--- src/rtl/regfile_wb_sequencer_if.sv ---
// Bus between the two write-back requesters, the sequencer and the register file.
// Requesters/register-file side uses the master modport; the sequencer uses slave.
interface regfile_wb_sequencer_if #(
  parameter int DATA_W  = 16,
  parameter int NIB_CNT = 4,
  parameter int ADDR_W  = 4
);
  logic [1:0]         req_valid;
  logic [ADDR_W-1:0]  req_addr0;
  logic [DATA_W-1:0]  req_data0;
  logic [NIB_CNT-1:0] req_mask0;
  logic [ADDR_W-1:0]  req_addr1;
  logic [DATA_W-1:0]  req_data1;
  logic [NIB_CNT-1:0] req_mask1;
  logic [1:0]         req_ready;
  logic [1:0]         done;
  logic               busy;
  logic               err_addr;
  logic               rf_write;
  logic [ADDR_W-1:0]  rf_write_reg;
  logic [DATA_W-1:0]  rf_write_data;
  logic [1:0]         rf_quarter;

  modport master (
    output req_valid, req_addr0, req_data0, req_mask0,
    output req_addr1, req_data1, req_mask1,
    input  req_ready, done, busy, err_addr,
    input  rf_write, rf_write_reg, rf_write_data, rf_quarter
  );

  modport slave (
    input  req_valid, req_addr0, req_data0, req_mask0,
    input  req_addr1, req_data1, req_mask1,
    output req_ready, done, busy, err_addr,
    output rf_write, rf_write_reg, rf_write_data, rf_quarter
  );
endinterface

--- src/rtl/regfile_wb_sequencer.sv ---
// Write-back sequencer: arbitrates ALU/load writes and issues them as masked nibble writes.
// Define WB_FIXED_PRIO_EN to make the load port always win contention (default round-robin).
module regfile_wb_sequencer #(
  parameter int DATA_W  = 16,
  parameter int NIB_CNT = 4,
  parameter int ADDR_W  = 4
) (
  input logic                   clk,
  input logic                   rst_n,
  regfile_wb_sequencer_if.slave wb
);

  typedef enum logic [1:0] {IDLE, WRITE, DONE} state_t;

  state_t             state, state_n;
  logic               last_grant, last_grant_n;
  logic               grant, grant_n;
  logic [ADDR_W-1:0]  lat_addr, lat_addr_n;
  logic [DATA_W-1:0]  lat_data, lat_data_n;
  logic [NIB_CNT-1:0] mask_rem, mask_rem_n;
  logic               err_q, err_n;
  logic [1:0]         done_q, done_n;
  logic               rf_write_q, rf_write_n;
  logic [ADDR_W-1:0]  rf_write_reg_q, rf_write_reg_n;
  logic [DATA_W-1:0]  rf_write_data_q, rf_write_data_n;
  logic [1:0]         rf_quarter_q, rf_quarter_n;

  logic               sel;
  logic [1:0]         ready;
  logic               issue;
  logic [1:0]         nib_idx;
  logic [ADDR_W-1:0]  src_addr;
  logic [DATA_W-1:0]  src_data;
  logic [NIB_CNT-1:0] src_mask;

  function automatic logic [1:0] lowest_nib(input logic [NIB_CNT-1:0] m);
    lowest_nib = '0;
    for (int i = NIB_CNT - 1; i >= 0; i--) begin
      if (m[i]) lowest_nib = 2'(i);
    end
  endfunction

  always_comb begin
    sel   = 1'b0;
    ready = 2'b00;
    unique case (wb.req_valid)
      2'b01: sel = 1'b0;
      2'b10: sel = 1'b1;
      2'b11: begin
`ifdef WB_FIXED_PRIO_EN
        sel = 1'b1;
`else
        sel = ~last_grant;
`endif
      end
      default: sel = 1'b0;
    endcase
    if (state == IDLE && wb.req_valid != 2'b00) ready[sel] = 1'b1;
  end

  // The accept cycle and every WRITE cycle share one issue path, so the
  // first nibble is registered on the accept edge itself.
  always_comb begin
    state_n         = state;
    last_grant_n    = last_grant;
    grant_n         = grant;
    lat_addr_n      = lat_addr;
    lat_data_n      = lat_data;
    mask_rem_n      = mask_rem;
    err_n           = err_q;
    done_n          = 2'b00;
    rf_write_n      = 1'b0;
    rf_write_reg_n  = '0;
    rf_write_data_n = '0;
    rf_quarter_n    = 2'b00;
    src_addr        = lat_addr;
    src_data        = lat_data;
    src_mask        = mask_rem;
    issue           = 1'b0;
    nib_idx         = 2'b00;

    unique case (state)
      IDLE: begin
        if ((wb.req_valid & ready) != 2'b00) begin
          grant_n      = sel;
          last_grant_n = sel;
          issue        = 1'b1;
          src_addr     = sel ? wb.req_addr1 : wb.req_addr0;
          src_data     = sel ? wb.req_data1 : wb.req_data0;
          src_mask     = sel ? wb.req_mask1 : wb.req_mask0;
          lat_addr_n   = src_addr;
          lat_data_n   = src_data;
          if (src_addr > ADDR_W'(7)) err_n = 1'b1;
        end
      end
      WRITE:   issue   = 1'b1;
      DONE:    state_n = IDLE;
      default: state_n = IDLE;
    endcase

    if (issue) begin
      if (src_mask == '0) begin
        state_n          = DONE;
        done_n[grant_n]  = 1'b1;
      end else begin
        nib_idx             = lowest_nib(src_mask);
        rf_write_n          = 1'b1;
        rf_quarter_n        = nib_idx;
        rf_write_reg_n      = src_addr;
        rf_write_data_n     = DATA_W'(src_data[4*nib_idx +: 4]);
        mask_rem_n          = src_mask;
        mask_rem_n[nib_idx] = 1'b0;
        state_n             = WRITE;
      end
    end
  end

  always_ff @(posedge clk or negedge rst_n) begin
    if (!rst_n) begin
      state           <= IDLE;
      last_grant      <= 1'b1;
      grant           <= 1'b0;
      lat_addr        <= '0;
      lat_data        <= '0;
      mask_rem        <= '0;
      err_q           <= 1'b0;
      done_q          <= 2'b00;
      rf_write_q      <= 1'b0;
      rf_write_reg_q  <= '0;
      rf_write_data_q <= '0;
      rf_quarter_q    <= 2'b00;
    end else begin
      state           <= state_n;
      last_grant      <= last_grant_n;
      grant           <= grant_n;
      lat_addr        <= lat_addr_n;
      lat_data        <= lat_data_n;
      mask_rem        <= mask_rem_n;
      err_q           <= err_n;
      done_q          <= done_n;
      rf_write_q      <= rf_write_n;
      rf_write_reg_q  <= rf_write_reg_n;
      rf_write_data_q <= rf_write_data_n;
      rf_quarter_q    <= rf_quarter_n;
    end
  end

  assign wb.req_ready     = ready;
  assign wb.done          = done_q;
  assign wb.busy          = (state != IDLE);
  assign wb.err_addr      = err_q;
  assign wb.rf_write      = rf_write_q;
  assign wb.rf_write_reg  = rf_write_reg_q;
  assign wb.rf_write_data = rf_write_data_q;
  assign wb.rf_quarter    = rf_quarter_q;

endmodule

--- src/flat_wrapper.sv ---
// flat-port wrapper written by rule: the top's interface ports become plain ports
module regfile_wb_sequencer_flat 
#(
  parameter int DATA_W  = 16,
  parameter int NIB_CNT = 4,
  parameter int ADDR_W  = 4
)
  (clk, rst_n, wb_req_valid, wb_req_addr0, wb_req_data0, wb_req_mask0, wb_req_addr1, wb_req_data1, wb_req_mask1, wb_req_ready, wb_done, wb_busy, wb_err_addr, wb_rf_write, wb_rf_write_reg, wb_rf_write_data, wb_rf_quarter);
  regfile_wb_sequencer_if #(.DATA_W(DATA_W), .NIB_CNT(NIB_CNT), .ADDR_W(ADDR_W)) wb_i ();
  input logic clk;
  input logic rst_n;
  input wire logic [$bits(wb_i.req_valid)-1:0] wb_req_valid;
  input wire logic [$bits(wb_i.req_addr0)-1:0] wb_req_addr0;
  input wire logic [$bits(wb_i.req_data0)-1:0] wb_req_data0;
  input wire logic [$bits(wb_i.req_mask0)-1:0] wb_req_mask0;
  input wire logic [$bits(wb_i.req_addr1)-1:0] wb_req_addr1;
  input wire logic [$bits(wb_i.req_data1)-1:0] wb_req_data1;
  input wire logic [$bits(wb_i.req_mask1)-1:0] wb_req_mask1;
  output wire logic [$bits(wb_i.req_ready)-1:0] wb_req_ready;
  output wire logic [$bits(wb_i.done)-1:0] wb_done;
  output wire logic [$bits(wb_i.busy)-1:0] wb_busy;
  output wire logic [$bits(wb_i.err_addr)-1:0] wb_err_addr;
  output wire logic [$bits(wb_i.rf_write)-1:0] wb_rf_write;
  output wire logic [$bits(wb_i.rf_write_reg)-1:0] wb_rf_write_reg;
  output wire logic [$bits(wb_i.rf_write_data)-1:0] wb_rf_write_data;
  output wire logic [$bits(wb_i.rf_quarter)-1:0] wb_rf_quarter;
  assign wb_i.req_valid = wb_req_valid;
  assign wb_i.req_addr0 = wb_req_addr0;
  assign wb_i.req_data0 = wb_req_data0;
  assign wb_i.req_mask0 = wb_req_mask0;
  assign wb_i.req_addr1 = wb_req_addr1;
  assign wb_i.req_data1 = wb_req_data1;
  assign wb_i.req_mask1 = wb_req_mask1;
  assign wb_req_ready = wb_i.req_ready;
  assign wb_done = wb_i.done;
  assign wb_busy = wb_i.busy;
  assign wb_err_addr = wb_i.err_addr;
  assign wb_rf_write = wb_i.rf_write;
  assign wb_rf_write_reg = wb_i.rf_write_reg;
  assign wb_rf_write_data = wb_i.rf_write_data;
  assign wb_rf_quarter = wb_i.rf_quarter;
  regfile_wb_sequencer #(.DATA_W(DATA_W), .NIB_CNT(NIB_CNT), .ADDR_W(ADDR_W)) u_core (.clk(clk), .rst_n(rst_n), .wb(wb_i));
endmodule
--- config.mk ---
export PLATFORM = ihp-sg13g2
export DESIGN_NAME = regfile_wb_sequencer_flat
export DESIGN_NICKNAME = d
export VERILOG_FILES = /design/src/rtl/regfile_wb_sequencer_if.sv /design/src/rtl/regfile_wb_sequencer.sv /design/src/flat_wrapper.sv
export SDC_FILE = /design/constraint.sdc
export NUM_CORES = 1
export LEC_CHECK = 0
export BUFFER_PORTS_ARGS = -buffer_cell sg13g2_buf_2
export CAP_MARGIN = 0
export CORE_MARGIN = 20
export CORE_UTILIZATION = 54
export DETAILED_ROUTE_END_ITERATION = 10
export PLACE_DENSITY = 0.89
export SLEW_MARGIN = 15
export SYNTH_ARGS = -nofsm -noshare
export SYNTH_HDL_FRONTEND = slang
export SYNTH_SLANG_ARGS = --single-unit
--- constraint.sdc ---
create_clock -name clk -period 2.65 [get_ports clk]
set_input_delay 0.1325 -clock clk [delete_from_list [all_inputs] [get_ports clk]]
set_output_delay 0.1325 -clock clk [all_outputs]
set_load 0.01 [all_outputs]
--- ihp-sg13g2_excerpts/config.mk ---
# Some lines of ihp-sg13g2/config.mk
# The design's config.mk overrides what is set with ?=.
export DONT_USE_CELLS += \
sg13g2_lgcp_1 \
sg13g2_sighold \
sg13g2_slgcp_1 \
sg13g2_dfrbp_2
export CORE_MARGIN ?= 17.5
export PLACE_DENSITY ?= 0.65
export MIN_ROUTING_LAYER    ?= Metal2
export MAX_ROUTING_LAYER    ?= Metal5
--- ihp-sg13g2_excerpts/tech.lef ---
# Some lines of ihp-sg13g2/lef/sg13g2_tech.lef
LAYER Metal1
  TYPE ROUTING ;
  DIRECTION HORIZONTAL ;
  PITCH 0.42 ;
  WIDTH 0.16 ;
END Metal1
LAYER Metal2
  TYPE ROUTING ;
  DIRECTION VERTICAL ;
  PITCH 0.48 ;
  WIDTH 0.20 ;
END Metal2
LAYER Metal3
  TYPE ROUTING ;
  DIRECTION HORIZONTAL ;
  PITCH 0.42 ;
  WIDTH 0.20 ;
END Metal3
LAYER Metal4
  TYPE ROUTING ;
  DIRECTION VERTICAL ;
  PITCH 0.48 ;
  WIDTH 0.20 ;
END Metal4
LAYER Metal5
  TYPE ROUTING ;
  DIRECTION HORIZONTAL ;
  PITCH 0.42 ;
  WIDTH 0.20 ;
END Metal5
# Some lines of ihp-sg13g2/lef/sg13g2_stdcell.lef
SITE CoreSite
  CLASS CORE ;
  SIZE 0.48 BY 3.78 ;
END CoreSite
--- ihp-sg13g2_excerpts/setRC.tcl ---
# Some lines of ihp-sg13g2/setRC.tcl
# kohm/um and pF/um, for estimates until the routed wires are extracted.
set_layer_rc -layer Metal2 -resistance 2.53519E-03 -capacitance 1.69121E-04
set_layer_rc -layer Metal3 -resistance 1.54329E-03 -capacitance 1.82832E-04
set_layer_rc -layer Metal4 -resistance 6.31424E-04 -capacitance 1.66454E-04
set_layer_rc -layer Metal5 -resistance 6.84051E-04 -capacitance 8.57431E-05
set_wire_rc -signal -resistance 2.07259E-03 -capacitance 1.73072E-04
set_wire_rc -clock -resistance 2.48603E-03 -capacitance 1.44812E-04
--- ihp-sg13g2_excerpts/cells.lib ---
/* Excerpt of the cell library that the flow read, with its values unchanged. Cells: for some kinds
   of gate, the type with the most total area after synthesis (run 1). Some cells of the worst setup
   path after synthesis (run 1) are included. Some of that path's arcs have their delay table, with
   only the index points near the path's slews and loads. Where several tables fit an arc's edges,
   the slowest sets its delay; tables that set no delay on this path are left out. The other tables
   are samples, cut to their first index points. Other cells, attributes and tables are omitted. */
/* ihp-sg13g2/lib/sg13g2_stdcell_typ_1p20V_25C.lib */
library (sg13g2_stdcell_typ_1p20V_25C) {
  delay_model : table_lookup;
  capacitive_load_unit (1,pf);
  leakage_power_unit : "1pW";
  time_unit : "1ns";
  voltage_unit : "1V";
  nom_temperature : 25;
  nom_voltage : 1.2;
  operating_conditions (sg13g2_stdcell_typ_1p20V_25C) {
    process : 1;
    temperature : 25;
    voltage : 1.2;
  }
  power_lut_template (POWER_7x7ds1) {
    variable_1 : input_transition_time;
    variable_2 : total_output_net_capacitance;
  }
  lu_table_template (TIMING_DELAY_7x7ds1) {
    variable_1 : input_net_transition;
    variable_2 : total_output_net_capacitance;
  }
  power_lut_template (passive_POWER_7x1ds1) {
    variable_1 : input_transition_time;
  }
  cell (sg13g2_a21o_1) {
    area : 12.7008;
    pin (X) {
      direction : "output";
      function : "((A1*A2)+B1)";
      max_capacitance : 0.3;
      timing () {
        related_pin : "A2";
        timing_sense : positive_unate;
        timing_type : combinational;
        when : "!B1";
        cell_rise (TIMING_DELAY_7x7ds1) {
          index_1 ("0.0186, 0.0966, 0.174");
          index_2 ("0.001, 0.0234");
          values ( \
            "0.0846909, 0.155278", \
            "0.117911, 0.188922", \
            "0.142171, 0.214277" \
          );
        }
      }
    }
    pin (A1) {
      direction : "input";
      capacitance : 0.00271758;
      rise_capacitance : 0.00270998;
      fall_capacitance : 0.00272519;
    }
    pin (A2) {
      direction : "input";
      capacitance : 0.00280734;
      rise_capacitance : 0.00285139;
      fall_capacitance : 0.00276328;
    }
    pin (B1) {
      direction : "input";
      capacitance : 0.00263163;
      rise_capacitance : 0.00269596;
      fall_capacitance : 0.00256731;
    }
  }
  cell (sg13g2_a221oi_1) {
    area : 14.5152;
    cell_leakage_power : 157.856;
    pin (Y) {
      direction : "output";
      function : "!((A1*A2)+(B1*B2)+C1)";
      max_capacitance : 0.3;
    }
    pin (A1) {
      direction : "input";
      capacitance : 0.00296655;
      rise_capacitance : 0.00294125;
      fall_capacitance : 0.00299185;
    }
    pin (A2) {
      direction : "input";
      capacitance : 0.00300247;
      rise_capacitance : 0.00305076;
      fall_capacitance : 0.00295419;
    }
    pin (B1) {
      direction : "input";
      capacitance : 0.00292453;
      rise_capacitance : 0.00291621;
      fall_capacitance : 0.00293285;
    }
    pin (B2) {
      direction : "input";
      capacitance : 0.00302059;
      rise_capacitance : 0.00308525;
      fall_capacitance : 0.00295594;
    }
    pin (C1) {
      direction : "input";
      capacitance : 0.0028559;
      rise_capacitance : 0.00293337;
      fall_capacitance : 0.00277843;
    }
  }
  cell (sg13g2_and3_1) {
    area : 12.7008;
    pin (X) {
      direction : "output";
      function : "(A*B*C)";
      max_capacitance : 0.3;
      timing () {
        related_pin : "C";
        timing_sense : positive_unate;
        timing_type : combinational;
        cell_fall (TIMING_DELAY_7x7ds1) {
          index_1 ("0.0186, 0.0966");
          index_2 ("0.001, 0.0234");
          values ( \
            "0.0691248, 0.127808", \
            "0.107598, 0.167" \
          );
        }
      }
    }
    pin (A) {
      direction : "input";
      capacitance : 0.00253572;
      rise_capacitance : 0.0025286;
      fall_capacitance : 0.00254283;
    }
    pin (B) {
      direction : "input";
      capacitance : 0.00251441;
      rise_capacitance : 0.00255653;
      fall_capacitance : 0.00247229;
    }
    pin (C) {
      direction : "input";
      capacitance : 0.00252248;
      rise_capacitance : 0.00257661;
      fall_capacitance : 0.00246835;
    }
  }
  cell (sg13g2_and4_1) {
    area : 14.5152;
    cell_leakage_power : 151.909;
    pin (X) {
      direction : "output";
      function : "(A*B*C*D)";
      max_capacitance : 0.3;
    }
    pin (A) {
      direction : "input";
      capacitance : 0.00236977;
      rise_capacitance : 0.0023564;
      fall_capacitance : 0.00238314;
    }
    pin (B) {
      direction : "input";
      capacitance : 0.00249579;
      rise_capacitance : 0.00253026;
      fall_capacitance : 0.00246131;
    }
    pin (C) {
      direction : "input";
      capacitance : 0.00249119;
      rise_capacitance : 0.00253497;
      fall_capacitance : 0.00244741;
    }
    pin (D) {
      direction : "input";
      capacitance : 0.00249915;
      rise_capacitance : 0.00255237;
      fall_capacitance : 0.00244592;
    }
  }
  cell (sg13g2_buf_1) {
    area : 7.2576;
    cell_leakage_power : 110.317;
    pin (X) {
      direction : "output";
      function : "A";
      max_capacitance : 0.3;
    }
    pin (A) {
      direction : "input";
      capacitance : 0.00226339;
      rise_capacitance : 0.00229273;
      fall_capacitance : 0.00223405;
    }
  }
  cell (sg13g2_buf_2) {
    area : 9.072;
    pin (X) {
      direction : "output";
      function : "A";
      max_capacitance : 0.6;
      timing () {
        related_pin : "A";
        timing_sense : positive_unate;
        timing_type : combinational;
        cell_rise (TIMING_DELAY_7x7ds1) {
          index_1 ("0.0966, 0.174");
          index_2 ("0.001, 0.0468");
          values ( \
            "0.0935084, 0.164723", \
            "0.117733, 0.190429" \
          );
        }
        cell_fall (TIMING_DELAY_7x7ds1) {
          index_1 ("0.0186, 0.0966, 0.174");
          index_2 ("0.001, 0.0468");
          values ( \
            "0.0610477, 0.122568", \
            "0.0973287, 0.160149", \
            "0.121182, 0.185907" \
          );
        }
      }
    }
    pin (A) {
      direction : "input";
      capacitance : 0.00261926;
      rise_capacitance : 0.002663;
      fall_capacitance : 0.00257552;
    }
  }
  cell (sg13g2_dfrbpq_1) {
    area : 48.9888;
    cell_leakage_power : 510.516;
    pin (Q) {
      direction : "output";
      function : "IQ";
      max_capacitance : 0.3;
      timing () {
        related_pin : "CLK";
        timing_sense : non_unate;
        timing_type : rising_edge;
        cell_fall (TIMING_DELAY_7x7ds1) {
          index_1 ("0.0186, 0.0966, 0.174");
          index_2 ("0.001, 0.0234");
          values ( \
            "0.154285, 0.209118", \
            "0.191894, 0.246853", \
            "0.217177, 0.272107" \
          );
        }
      }
    }
    pin (CLK) {
      direction : "input";
      capacitance : 0.00276968;
      rise_capacitance : 0.00296935;
      fall_capacitance : 0.00253673;
      internal_power () {
        rise_power (passive_POWER_7x1ds1) {
          index_1 ("0.0186, 0.0966");
          values ( \
            "0.0110468, 0.0106605" \
          );
        }
      }
    }
    pin (D) {
      direction : "input";
      capacitance : 0.00141962;
      rise_capacitance : 0.00140953;
      fall_capacitance : 0.00142972;
    }
    pin (RESET_B) {
      direction : "input";
      capacitance : 0.00508666;
      rise_capacitance : 0.00509659;
      fall_capacitance : 0.00507838;
    }
    ff (IQ,IQN) {
      clear : "RESET_B'";
      clocked_on : "CLK";
      next_state : "D";
    }
  }
  cell (sg13g2_nand2b_2) {
    area : 14.5152;
    pin (Y) {
      direction : "output";
      function : "!(!A_N*B)";
      max_capacitance : 0.6;
      timing () {
        related_pin : "A_N";
        timing_sense : positive_unate;
        timing_type : combinational;
        cell_fall (TIMING_DELAY_7x7ds1) {
          index_1 ("0.0186, 0.0966");
          index_2 ("0.001, 0.0468");
          values ( \
            "0.0842136, 0.188233", \
            "0.122387, 0.226631" \
          );
        }
      }
    }
    pin (A_N) {
      direction : "input";
      capacitance : 0.00219968;
      rise_capacitance : 0.00223209;
      fall_capacitance : 0.00216728;
    }
    pin (B) {
      direction : "input";
      capacitance : 0.00561566;
      rise_capacitance : 0.00570838;
      fall_capacitance : 0.00552294;
    }
  }
  cell (sg13g2_nand4_1) {
    area : 10.8864;
    cell_leakage_power : 91.5718;
    pin (Y) {
      direction : "output";
      function : "!(A*B*C*D)";
      max_capacitance : 0.3;
      internal_power () {
        related_pin : "D";
        rise_power (POWER_7x7ds1) {
          index_1 ("0.0186, 0.0966, 0.174");
          index_2 ("0.001, 0.0234, 0.039");
          values ( \
            "0.00263713, 0.00259477, 0.00259175", \
            "0.00240867, 0.00250077, 0.00244315", \
            "0.00243424, 0.00243788, 0.00246648" \
          );
        }
      }
    }
    pin (A) {
      direction : "input";
      capacitance : 0.00287103;
      rise_capacitance : 0.00290247;
      fall_capacitance : 0.00283958;
    }
    pin (B) {
      direction : "input";
      capacitance : 0.00301034;
      rise_capacitance : 0.00310698;
      fall_capacitance : 0.00291369;
    }
    pin (C) {
      direction : "input";
      capacitance : 0.00302907;
      rise_capacitance : 0.00313842;
      fall_capacitance : 0.00291972;
    }
    pin (D) {
      direction : "input";
      capacitance : 0.00299934;
      rise_capacitance : 0.00312127;
      fall_capacitance : 0.00287742;
    }
  }
  cell (sg13g2_nor2b_2) {
    area : 12.7008;
    pin (Y) {
      direction : "output";
      function : "!(A+!B_N)";
      max_capacitance : 0.6;
      timing () {
        related_pin : "B_N";
        timing_sense : positive_unate;
        timing_type : combinational;
        cell_rise (TIMING_DELAY_7x7ds1) {
          index_1 ("0.0186, 0.0966");
          index_2 ("0.001, 0.0468");
          values ( \
            "0.0785573, 0.213982", \
            "0.116584, 0.252127" \
          );
        }
      }
    }
    pin (A) {
      direction : "input";
      capacitance : 0.00567165;
      rise_capacitance : 0.00582798;
      fall_capacitance : 0.00551533;
    }
    pin (B_N) {
      direction : "input";
      capacitance : 0.00268047;
      rise_capacitance : 0.00272502;
      fall_capacitance : 0.00263592;
    }
  }
}
; ---- The excerpt's cells in the synthesized netlist (run 1)
[synth_cell_usage]
columns = cell, n, total_area_um2
row1 = dfrbpq_1, 41, 2008.5
row2 = nand4_1, 19, 206.8
row3 = buf_1, 24, 174.2
row4 = a221oi_1, 9, 130.6
row5 = a21o_1, 10, 127.0
row6 = and4_1, 7, 101.6
row7 = and3_1, 3, 38.1
row8 = buf_2, 3, 27.2
row9 = nand2b_2, 1, 14.5
row10 = nor2b_2, 1, 12.7
row11 = other types (19), 100, 881.4
row12 = total, 218, 3722.7

; ---- Slew, load and delay along the worst setup path after synthesis (run 1)
; OpenSTA, ideal clock, no wires.
[synth_path_start]
path_kind = register -> register
launch_clock_arrival_ns = 0.0000
[synth_path_arcs]
columns = cell, pins, edges, in_slew_ns, fanout, load_pF, cell_delay_ns, t_out_ns
row1 = dfrbpq_1, CLK->Q, rise->fall, 0.0000, 3, 0.0077, 0.1618, 0.1618
row2 = nand2b_2, A_N->Y, fall->fall, 0.0338, 2, 0.0050, 0.1008, 0.2626
row3 = and3_1, C->X, fall->fall, 0.0319, 1, 0.0026, 0.0798, 0.3424
row4 = buf_2, A->X, fall->fall, 0.0216, 7, 0.0201, 0.0882, 0.4306
row5 = a221oi_1, A2->Y, fall->rise, 0.0435, 1, 0.0027, 0.1431, 0.5737
row6 = buf_2, A->X, rise->rise, 0.1035, 10, 0.0297, 0.1403, 0.7141
row7 = nor2b_2, B_N->Y, rise->rise, 0.0726, 7, 0.0213, 0.1650, 0.8790
row8 = a21o_1, A2->X, rise->rise, 0.1117, 1, 0.0087, 0.1471, 1.0262
row9 = buf_8, A->X, rise->rise, 0.0522, 9, 0.0347, 0.0854, 1.1116
row10 = a21o_1, A2->X, rise->rise, 0.0321, 1, 0.0014, 0.0917, 1.2033
[synth_path_end]
t_arrival_ns = 1.2033
required_ns = 2.5335
path_slack_ns = 1.3302

==> results of run 1 <==
## stage by stage
step	hold slack (ns)	cell area (sq um)
floorplan	0.230	3800
global placement	0.276	4340
detailed placement	0.279	4340
CTS	0.0854	4510
global route	0.0730	4510
finish	0.0969	4510
## metal layers
metal   part of all wire (%)  up-vias  track usage, %
Metal2                    59      806            20.6
Metal4                   2.2        0               0
Metal3                    39       38            9.99
Metal1                     -      972               -
Metal5                     0        -               0
## logic make-up after synthesis
logic type | after synthesis | share of synthesized area (%)
simple gates | 91 | 23.2
compound gates | 47 | 14.3
flops | 41 | 54.0
buf+inv | 38 | 8.43
other cells | 1 | 0.195
## synthesized netlist by cell type, types with 2 or more instances
cell,n
nand2b_1,2
and3_1,3
a22oi_1,11
a21o_1,10
nand4_1,19
nor2_2,2
and2_1,4
nor3_1,4
dfrbpq_1,41
o21ai_1,8
a221oi_1,9
inv_1,6
nand2_1,25
buf_8,2
nor4_1,2
buf_1,24
a21oi_1,9
and4_1,7
nor2_1,10
nand3_1,9
buf_2,3
## where the power goes
part	internal [mW]	total [mW]	switching (mW)
combinational	0.299	0.771	0.472
clock	0.133	0.270	0.138
sequential	1.20	1.25	0.0502
## worst max path at each step
| stage | from | to | slack, ns | cells after the start |
|---|---|---|---|---|
| after floorplan | u_core.last_grant | u_core.mask_rem[1] | 1.33 | 9 |
| after global placement | u_core.state[1] | u_core.mask_rem[2] | 1.00 | 8 |
| after detailed placement | u_core.state[0] | u_core.mask_rem[1] | 0.89 | 8 |
| after CTS | u_core.state[0] | u_core.mask_rem[1] | 0.87 | 8 |
| after global routing | u_core.state[1] | u_core.mask_rem[1] | 0.71 | 8 |
| final | u_core.state[0] | u_core.mask_rem[2] | 0.83 | 8 |
## final cells by class
type	count	area, sq um
tie cells	12	87.1
clock buffers	9	131
clock inverters	7	38.1
fillers	322	2050
repair buffers	93	798
flip-flops and latches	41	2010
multi-input cells	138	1390
inverters	8	50.8
==> results.ini, run 1 <==
[final_layout]
area_growth_syn_to_layout_pct=21.1
largest_register_ffs=16
fin_cells=308
final_cell_mix=68 x buf_2, 41 x dfrbpq_1, 25 x nand2_1, 25 x buf_1, 19 x nand4_1
antenna_cells=0
post-route-util_pct=68.8
layout-drive-gt1-share_pct=26.9
final_common_cell=buf_2
nets=355

[yosys]
yosys_warnings=1
syn_area_per_cell_sq_um=17.1
yosysTopAreaCellShare_pct=54.0
syn-instance-count=218
ys_types=29
seq_area_frac_synth_pct=54.0
ys.flop_type=dfrbpq_1
synth_area_leaders=dfrbpq_1 54%, nand4_1 5.6%, nand2_1 4.9%
synth_seq_cells=41
synth_area_sq_um=3720
synth_top_cell_by_area=dfrbpq_1

[clocking]
clock_path_buffers=2
cts_sinks=41
clock_latency_ns=0.22
post-cts-setup-buffer-count=0
cts_buffers=9
ctsHoldBuffers=0
root_buffer=buf_4
htree_levels=3
post_cts_resized=0
cts.reportedPaths.clkPinSlew_ns=0.05
cts_tree=built

[grt]
grt_util_all_layers_pct=7.30
grt_first_pass_wirelength_um=12400
grt-ovfl-total=0
grt_max_degree=9
grt_pass1_vias=1864
grt_antenna_before_repair=0

[drt]
drt-initial-drc-count=176
wl_metal4_um=171
drtPass1Iterations=4
wl_metal3_um=3060
antenna_left=0
wl_metal2_um=4620
routed_wl_um=7860
vias=1816
via_per_inst=5.90
wl_per_cell_um=25.5
drc_errors=0

[floorplanning]
die_w_um=123
nWellTaps=0
rows=21
core-area_sq_um=6550
dieHeight_um=123
die-area_sq_um=15100
start_util_pct=56.8
ioPinCount=81

[outcome]
run_status=finished clean

[worst_setup_path]
crit_slowest_cell=a221oi_1
crit_fanout=8
rrSetupSlack_ns=0.83
worstPathArrival_ns=1.93
crit_family=compound AO/OA/AOI/OAI gates
reg2reg_depth=8
r2r_end=u_core.mask_rem[2]
crit_buf_inv=2
timing.rr.start=u_core.state[0]
critPathKind=register to register
critPathLaunchType=register
crit_chain=nor2_2 -> buf_1 -> nand2b_1 -> a221oi_1 -> nor2b_2 -> a21o_1 -> buf_1 -> a21o_1
endpoint_kind=register
slowest_delay_ns=0.31
crit_required_ns=2.76

[worst_hold_path]
hp-class=primary input to async pin

[timing]
post-route-min-period_ns=1.82
period_share_pct=68.7
hold_viol_final=0
fin_worst_skew_ns=0.00595
worst_slack_ns=0.828
grt_setup_unrepaired=false
final.setup.tns_ns=0
setup_viol=0
fanout_violations=0
slew_headroom_pct=87.3
worst_slew_pin_slew_ns=0.317
drv_slew=0
fmax_mhz=549

[placed_design]
preCtsSetupSlack_ns=0.891
dp_cells=292
hpwl_um=6620
port_buffers=68
place_congestion=0.509

[power]
power_mw=2.29
peakVddDrop_mv=4.91
powerDensity_nw_per_um2=508
p_leak_nw=152

[flow_run]
drv_cap=0

(Power assumes the default switching activity.)
==> run 2: changes to the inputs <==
Settings changed: CORE_UTILIZATION 54 to 50, PLACE_DENSITY 0.89 to 0.84.
Clock period 2.65 ns to 1.8 ns, I/O delays scaled along.
==> run 2 against run 1 <==
Combinational power up 48%. Hold slack worse by 0.041 ns. Critical path depth up 2. Register-to-register slack worse by 0.68 ns. Wire length up 1.7%. Clock skew up 0.0021 ns.
==> results.ini, run 2 (same netlist as run 1, synthesis figures left out) <==
[outcome]
run_status=finished clean

[final_layout]
layout-drive-gt1-share_pct=26.7  ; -0.26 points
final_common_cell=buf_2
antenna_cells=0  ; unchanged
nFillCells=393  ; +22%
nets=358  ; +0.85%
post-route-util_pct=63.4  ; -5.4 points
final_cell_mix=68 x buf_2, 41 x dfrbpq_1, 28 x buf_1
largest_register_ffs=16  ; unchanged
fin_cells=311  ; +0.97%
area_growth_syn_to_layout_pct=21.6
fin_area_sq_um=4530  ; +0.48%

[grt]
grt_util_all_layers_pct=7.20  ; -0.092 points
metal2_usage_pct=20.7  ; +0.13 points
top_usage_layer=Metal2
metal4_usage_pct=0  ; unchanged
grt-ovfl-total=0  ; unchanged
use_metal3_pct=9.61  ; -0.38 points
grt_pass1_vias=1913  ; +2.6%
grt_antenna_before_repair=0  ; unchanged
grt_first_pass_wirelength_um=12600  ; +1.4%
grt_max_degree=9  ; unchanged

[power]
clockPowerShare_pct=11.8  ; about the same
peakVddDrop_mv=7.40  ; +50%
power.switching_mw=0.968  ; +47%
intPower_mw=2.41  ; +48%
p_sw_share_pct=28.7  ; -0.14 points
p_leak_nw=183  ; +20%
pwr-share-comb_pct=33.8  ; about the same
powerDensity_nw_per_um2=745  ; +47%
seqPwrFrac_pct=54.4  ; about the same

[clocking]
cts_buffers=9  ; unchanged
post-cts-setup-buffer-count=0  ; unchanged
post_cts_resized=0  ; unchanged
cts.reportedPaths.clkPinSlew_ns=0.05  ; about the same
cts_tree=built
root_buffer=buf_4
clock_path_buffers=2  ; unchanged
htree_levels=3  ; unchanged
ctsHoldBuffers=0  ; unchanged
cts_sinks=41  ; unchanged
clock_latency_ns=0.22  ; about the same

[timing]
setup_viol=0  ; unchanged
worst_slack_ns=0.146  ; -0.683 ns
final.setup.tns_ns=0  ; unchanged
drv_slew=0  ; unchanged
period_share_pct=91.9  ; +23 points
worst_slew_pin_slew_ns=0.263  ; -0.0548 ns
fmax_mhz=604  ; +10%
fanout_violations=0  ; unchanged
hold_viol_final=0  ; unchanged
fin_worst_skew_ns=0.00809  ; +0.00214 ns
slew_headroom_pct=89.5  ; +2.2 points
grt_setup_unrepaired=false
post-route-min-period_ns=1.65  ; -0.167 ns

[worst_hold_path]
hp-class=primary input to register

[worst_setup_path]
endpoint_kind=register
crit_buf_inv=4  ; +2
path_common_cell=buf_1
crit_fanout=8  ; unchanged
critPathLaunchType=register
crit_family=simple AND/OR/NAND/NOR gates
crit_slowest_cell=a21o_1
critPathKind=register to register
slowest_delay_ns=0.21  ; -0.10 ns
worstPathArrival_ns=1.76  ; -0.17 ns
crit_chain=nor2_2 -> buf_1 -> inv_2 -> o21ai_1 -> nand3_1 -> nor2_1 -> a21o_1 -> buf_1 -> inv_4 -> and2_1
crit_required_ns=1.91  ; -0.85 ns

[drt]
routed_wl_um=7990  ; +1.7%
drt-initial-drc-count=92  ; -48%
wl_per_cell_um=25.7  ; +0.75%
drc_errors=0  ; unchanged
drtPass1Iterations=4  ; unchanged
via_per_inst=5.74  ; -2.7%
vias=1785  ; -1.7%
antenna_left=0  ; unchanged

[placed_design]
dp_cells=295  ; +1.0%
place_congestion=0.506  ; -0.67%
hpwl_um=6550  ; -1.1%
port_buffers=68  ; unchanged
preCtsSetupSlack_ns=0.216  ; -0.674 ns
dpl-instance-area_sq_um=4360  ; +0.50%

[floorplanning]
nWellTaps=0  ; unchanged
die_w_um=126  ; +2.6%
core-area_sq_um=7150  ; +9.0%
ioPinCount=81  ; unchanged
die-area_sq_um=15900  ; +5.4%
dieHeight_um=126  ; +2.6%
start_util_pct=52.1  ; -4.7 points
rows=22  ; +4.8%

[flow_run]
drv_cap=0  ; unchanged

[run 2: cell count changes in the layout (fill, tap and decap cells not counted)]
cell and change:
buf_1 +3
[run 2: worst paths after layout]
check                                   start                         to  slack [ns]  cells past startpoint
min reg2reg                u_core.wb.err_addr         u_core.wb.err_addr        0.29                      1
max in group asynchronous               rst_n         u_core.lat_data[0]        1.20                      3
max                           u_core.state[1]  u_core.wb.rf_write_reg[1]        0.15                     10
min                          wb_req_data0[10]        u_core.lat_data[10]        0.06                      3
max reg2reg                   u_core.state[1]  u_core.wb.rf_write_reg[1]        0.15                     10
min in group asynchronous               rst_n  u_core.wb.rf_write_reg[2]        0.10                      1
[run 2: tightest hold or removal path, cell delays in order]
cell,delay [ns]
buf_2,0.06
nand2_1,0.03
nand2_1,0.06
[run 2: area by class of cell]
class | count | area, sq um | area share (%)
Sequential cell | 41 | 2010 | 44.4
Inverter | 8 | 50.8 | 1.12
Tie cell | 12 | 87.1 | 1.92
Multi-Input combinational cell | 138 | 1390 | 30.8
Timing Repair Buffer | 96 | 820 | 18.1
Clock inverter | 7 | 38.1 | 0.841
Clock buffer | 9 | 131 | 2.88
[run 2: per-layer routing]
metal | share of wire [%] | wire, um
Metal4 | 1.7 | 139
Metal5 | 0 | 0
Metal2 | 60 | 4830
Metal3 | 38 | 3020
[run 2: power by group through the flow]
stage	logic, mW	registers, mW	clock network [mW]
global route	1.29	1.85	0.444
finish	1.14	1.83	0.397
global placement	1.10	1.84	0
CTS	1.14	1.84	0.406
detailed placement	1.13	1.85	0
floorplan	0.807	1.85	0
[run 2: metrics by stage]
stage | total power [mW] | hold slack, ns
6_report | 3.37 | 0.0561
5_1_grt | 3.58 | 0.0455
4_1_cts | 3.38 | 0.0491
3_5_place_dp | 2.98 | 0.271
3_3_place_gp | 2.94 | 0.276
2_1_floorplan | 2.66 | 0.187
==> run 3: changes to the inputs <==
Settings changed: RECOVER_POWER from default to 50.
==> run 3 against run 2 <==
Flip-flop and latch count did not move. Final area fell by 0.60%. Wire length fell by 0.24%. Non-clock buffer count did not move. Hold slack got worse by 0.00051 ns.
==> results.ini, run 3 (same netlist as run 1, synthesis figures left out) <==
[outcome]
run_status=finished clean

[grt]
grt_max_degree=9  ; unchanged
grt_pass1_vias=1913  ; unchanged
grt_antenna_before_repair=0  ; unchanged
grt-ovfl-total=0  ; unchanged
grt_util_all_layers_pct=7.20  ; unchanged
grt_first_pass_wirelength_um=12600  ; unchanged

[placed_design]
hpwl_um=6550  ; unchanged
dp_cells=295  ; unchanged
port_buffers=68  ; unchanged
place_congestion=0.506  ; unchanged
dpl-instance-area_sq_um=4360  ; unchanged
preCtsSetupSlack_ns=0.216  ; unchanged

[clocking]
root_buffer=buf_4
cts_sinks=41  ; unchanged
clock_latency_ns=0.23  ; about the same
ctsHoldBuffers=0  ; unchanged
cts_buffers=9  ; unchanged
clock_path_buffers=2  ; unchanged
cts.reportedPaths.clkPinSlew_ns=0.05  ; about the same
post_cts_resized=0  ; unchanged
cts_tree=built
post-cts-setup-buffer-count=0  ; unchanged
htree_levels=3  ; unchanged

[timing]
drv_slew=0  ; unchanged
hold_ws_ns=0.0556  ; -0.000514 ns
setup_viol=0  ; unchanged
hold_viol_final=0  ; unchanged
fanout_violations=0  ; unchanged
final.setup.tns_ns=0  ; unchanged
worst_slew_pin_slew_ns=0.263  ; +0.00000191 ns
fmax_mhz=604  ; about the same
fin_worst_skew_ns=0.00805  ; -0.0000417 ns
worst_slack_ns=0.145  ; -0.000274 ns
grt_setup_unrepaired=false
post-route-min-period_ns=1.65  ; +0.000274 ns
slew_headroom_pct=89.5  ; about the same
period_share_pct=91.9  ; about the same

[floorplanning]
start_util_pct=52.1  ; unchanged
die_w_um=126  ; unchanged
nWellTaps=0  ; unchanged
die-area_sq_um=15900  ; unchanged
rows=22  ; unchanged
dieHeight_um=126  ; unchanged
core-area_sq_um=7150  ; unchanged
ioPinCount=81  ; unchanged

[worst_setup_path]
path_common_cell=buf_1
critPathLaunchType=register
critPathKind=register to register
crit_slowest_cell=a21o_1
crit_required_ns=1.91  ; about the same
rrSetupSlack_ns=0.15  ; about the same
endpoint_kind=register
reg2reg_depth=10  ; unchanged
slowest_delay_ns=0.21  ; about the same
crit_chain=nor2_2 -> buf_1 -> inv_2 -> o21ai_1 -> nand3_1 -> nor2_1 -> a21o_1 -> buf_1 -> inv_4 -> and2_1
worstPathArrival_ns=1.76  ; about the same
crit_fanout=8  ; unchanged

[drt]
wl_metal2_um=4800  ; -0.54%
routed_wl_um=7980  ; -0.24%
wl_per_cell_um=25.6  ; -0.24%
wl_metal4_um=148  ; +6.5%
via_per_inst=5.77  ; +0.62%
drtPass1Iterations=4  ; unchanged
drc_errors=0  ; unchanged
wl_metal3_um=3020  ; about the same
drt-initial-drc-count=112  ; +22%
vias=1796  ; +0.62%
antenna_left=0  ; unchanged

[power]
powerDensity_nw_per_um2=745  ; about the same
peakVddDrop_mv=7.71  ; +4.2%
power_mw=3.35  ; -0.56%
p_leak_nw=183  ; about the same

[worst_hold_path]
min_path_cells=3  ; unchanged
hp-class=primary input to register

[flow_run]
drv_cap=0  ; unchanged

[final_layout]
nets=358  ; unchanged
layout-drive-gt1-share_pct=21.9  ; -4.8 points
area_growth_syn_to_layout_pct=20.9
nFillCells=398  ; +1.3%
post-route-util_pct=63.0  ; -0.38 points
final_cell_mix=53 x buf_2, 43 x buf_1, 41 x dfrbpq_1
largest_register_ffs=16  ; unchanged
fin_cells=311  ; unchanged
antenna_cells=0  ; unchanged
fin_area_sq_um=4500  ; -0.60%
final_common_cell=buf_2

[run 3: cell types whose count changed in the layout (fill, tap and decap cells not counted)]
cell   change
buf_1     +15
buf_2     -15
[run 3: cell type report]
type | count | area [sq um] | share of cell area, %
clock buffers | 9 | 131 | 2.90
flip-flops and latches | 41 | 2010 | 44.6
multi-input cells | 138 | 1390 | 31.0
repair buffers | 96 | 793 | 17.6
inverters | 8 | 50.8 | 1.13
tie cells | 12 | 87.1 | 1.93
clock inverters | 7 | 38.1 | 0.846
[run 3: worst max-delay path: cells and delay by family, from the launching register on]
family                 cells  cell delay [ns]
and+or+nand+nor            4             0.54
buffers and inverters      4             0.46
AOI/OAI and AO/OA          2             0.33
DFF                        1             0.20
[run 3: path summary, 6_finish.rpt]
check / startpoint / to
worst max-delay path: u_core.state[1] / u_core.wb.rf_write_reg[1]
worst min-delay path: wb_req_data0[10] / u_core.lat_data[10]
worst max register to register: u_core.state[1] / u_core.wb.rf_write_reg[1]
worst min register to register: u_core.wb.err_addr / u_core.wb.err_addr
max in group asynchronous: rst_n / u_core.lat_data[0]
min in group asynchronous: rst_n / u_core.wb.rf_write_reg[2]
[run 3: layer usage]
| metal | part of all wire [%] | track usage (%) |
|---|---|---|
| Metal5 | 0 | 0 |
| Metal4 | 1.9 | 0 |
| Metal3 | 38 | 9.61 |
| Metal2 | 60 | 20.7 |
[run 3: report_power, final]
group | internal (mW) | switching (mW) | total [mW]
clock | 0.195 | 0.203 | 0.398
combinational | 0.432 | 0.691 | 1.12
sequential | 1.76 | 0.0714 | 1.83
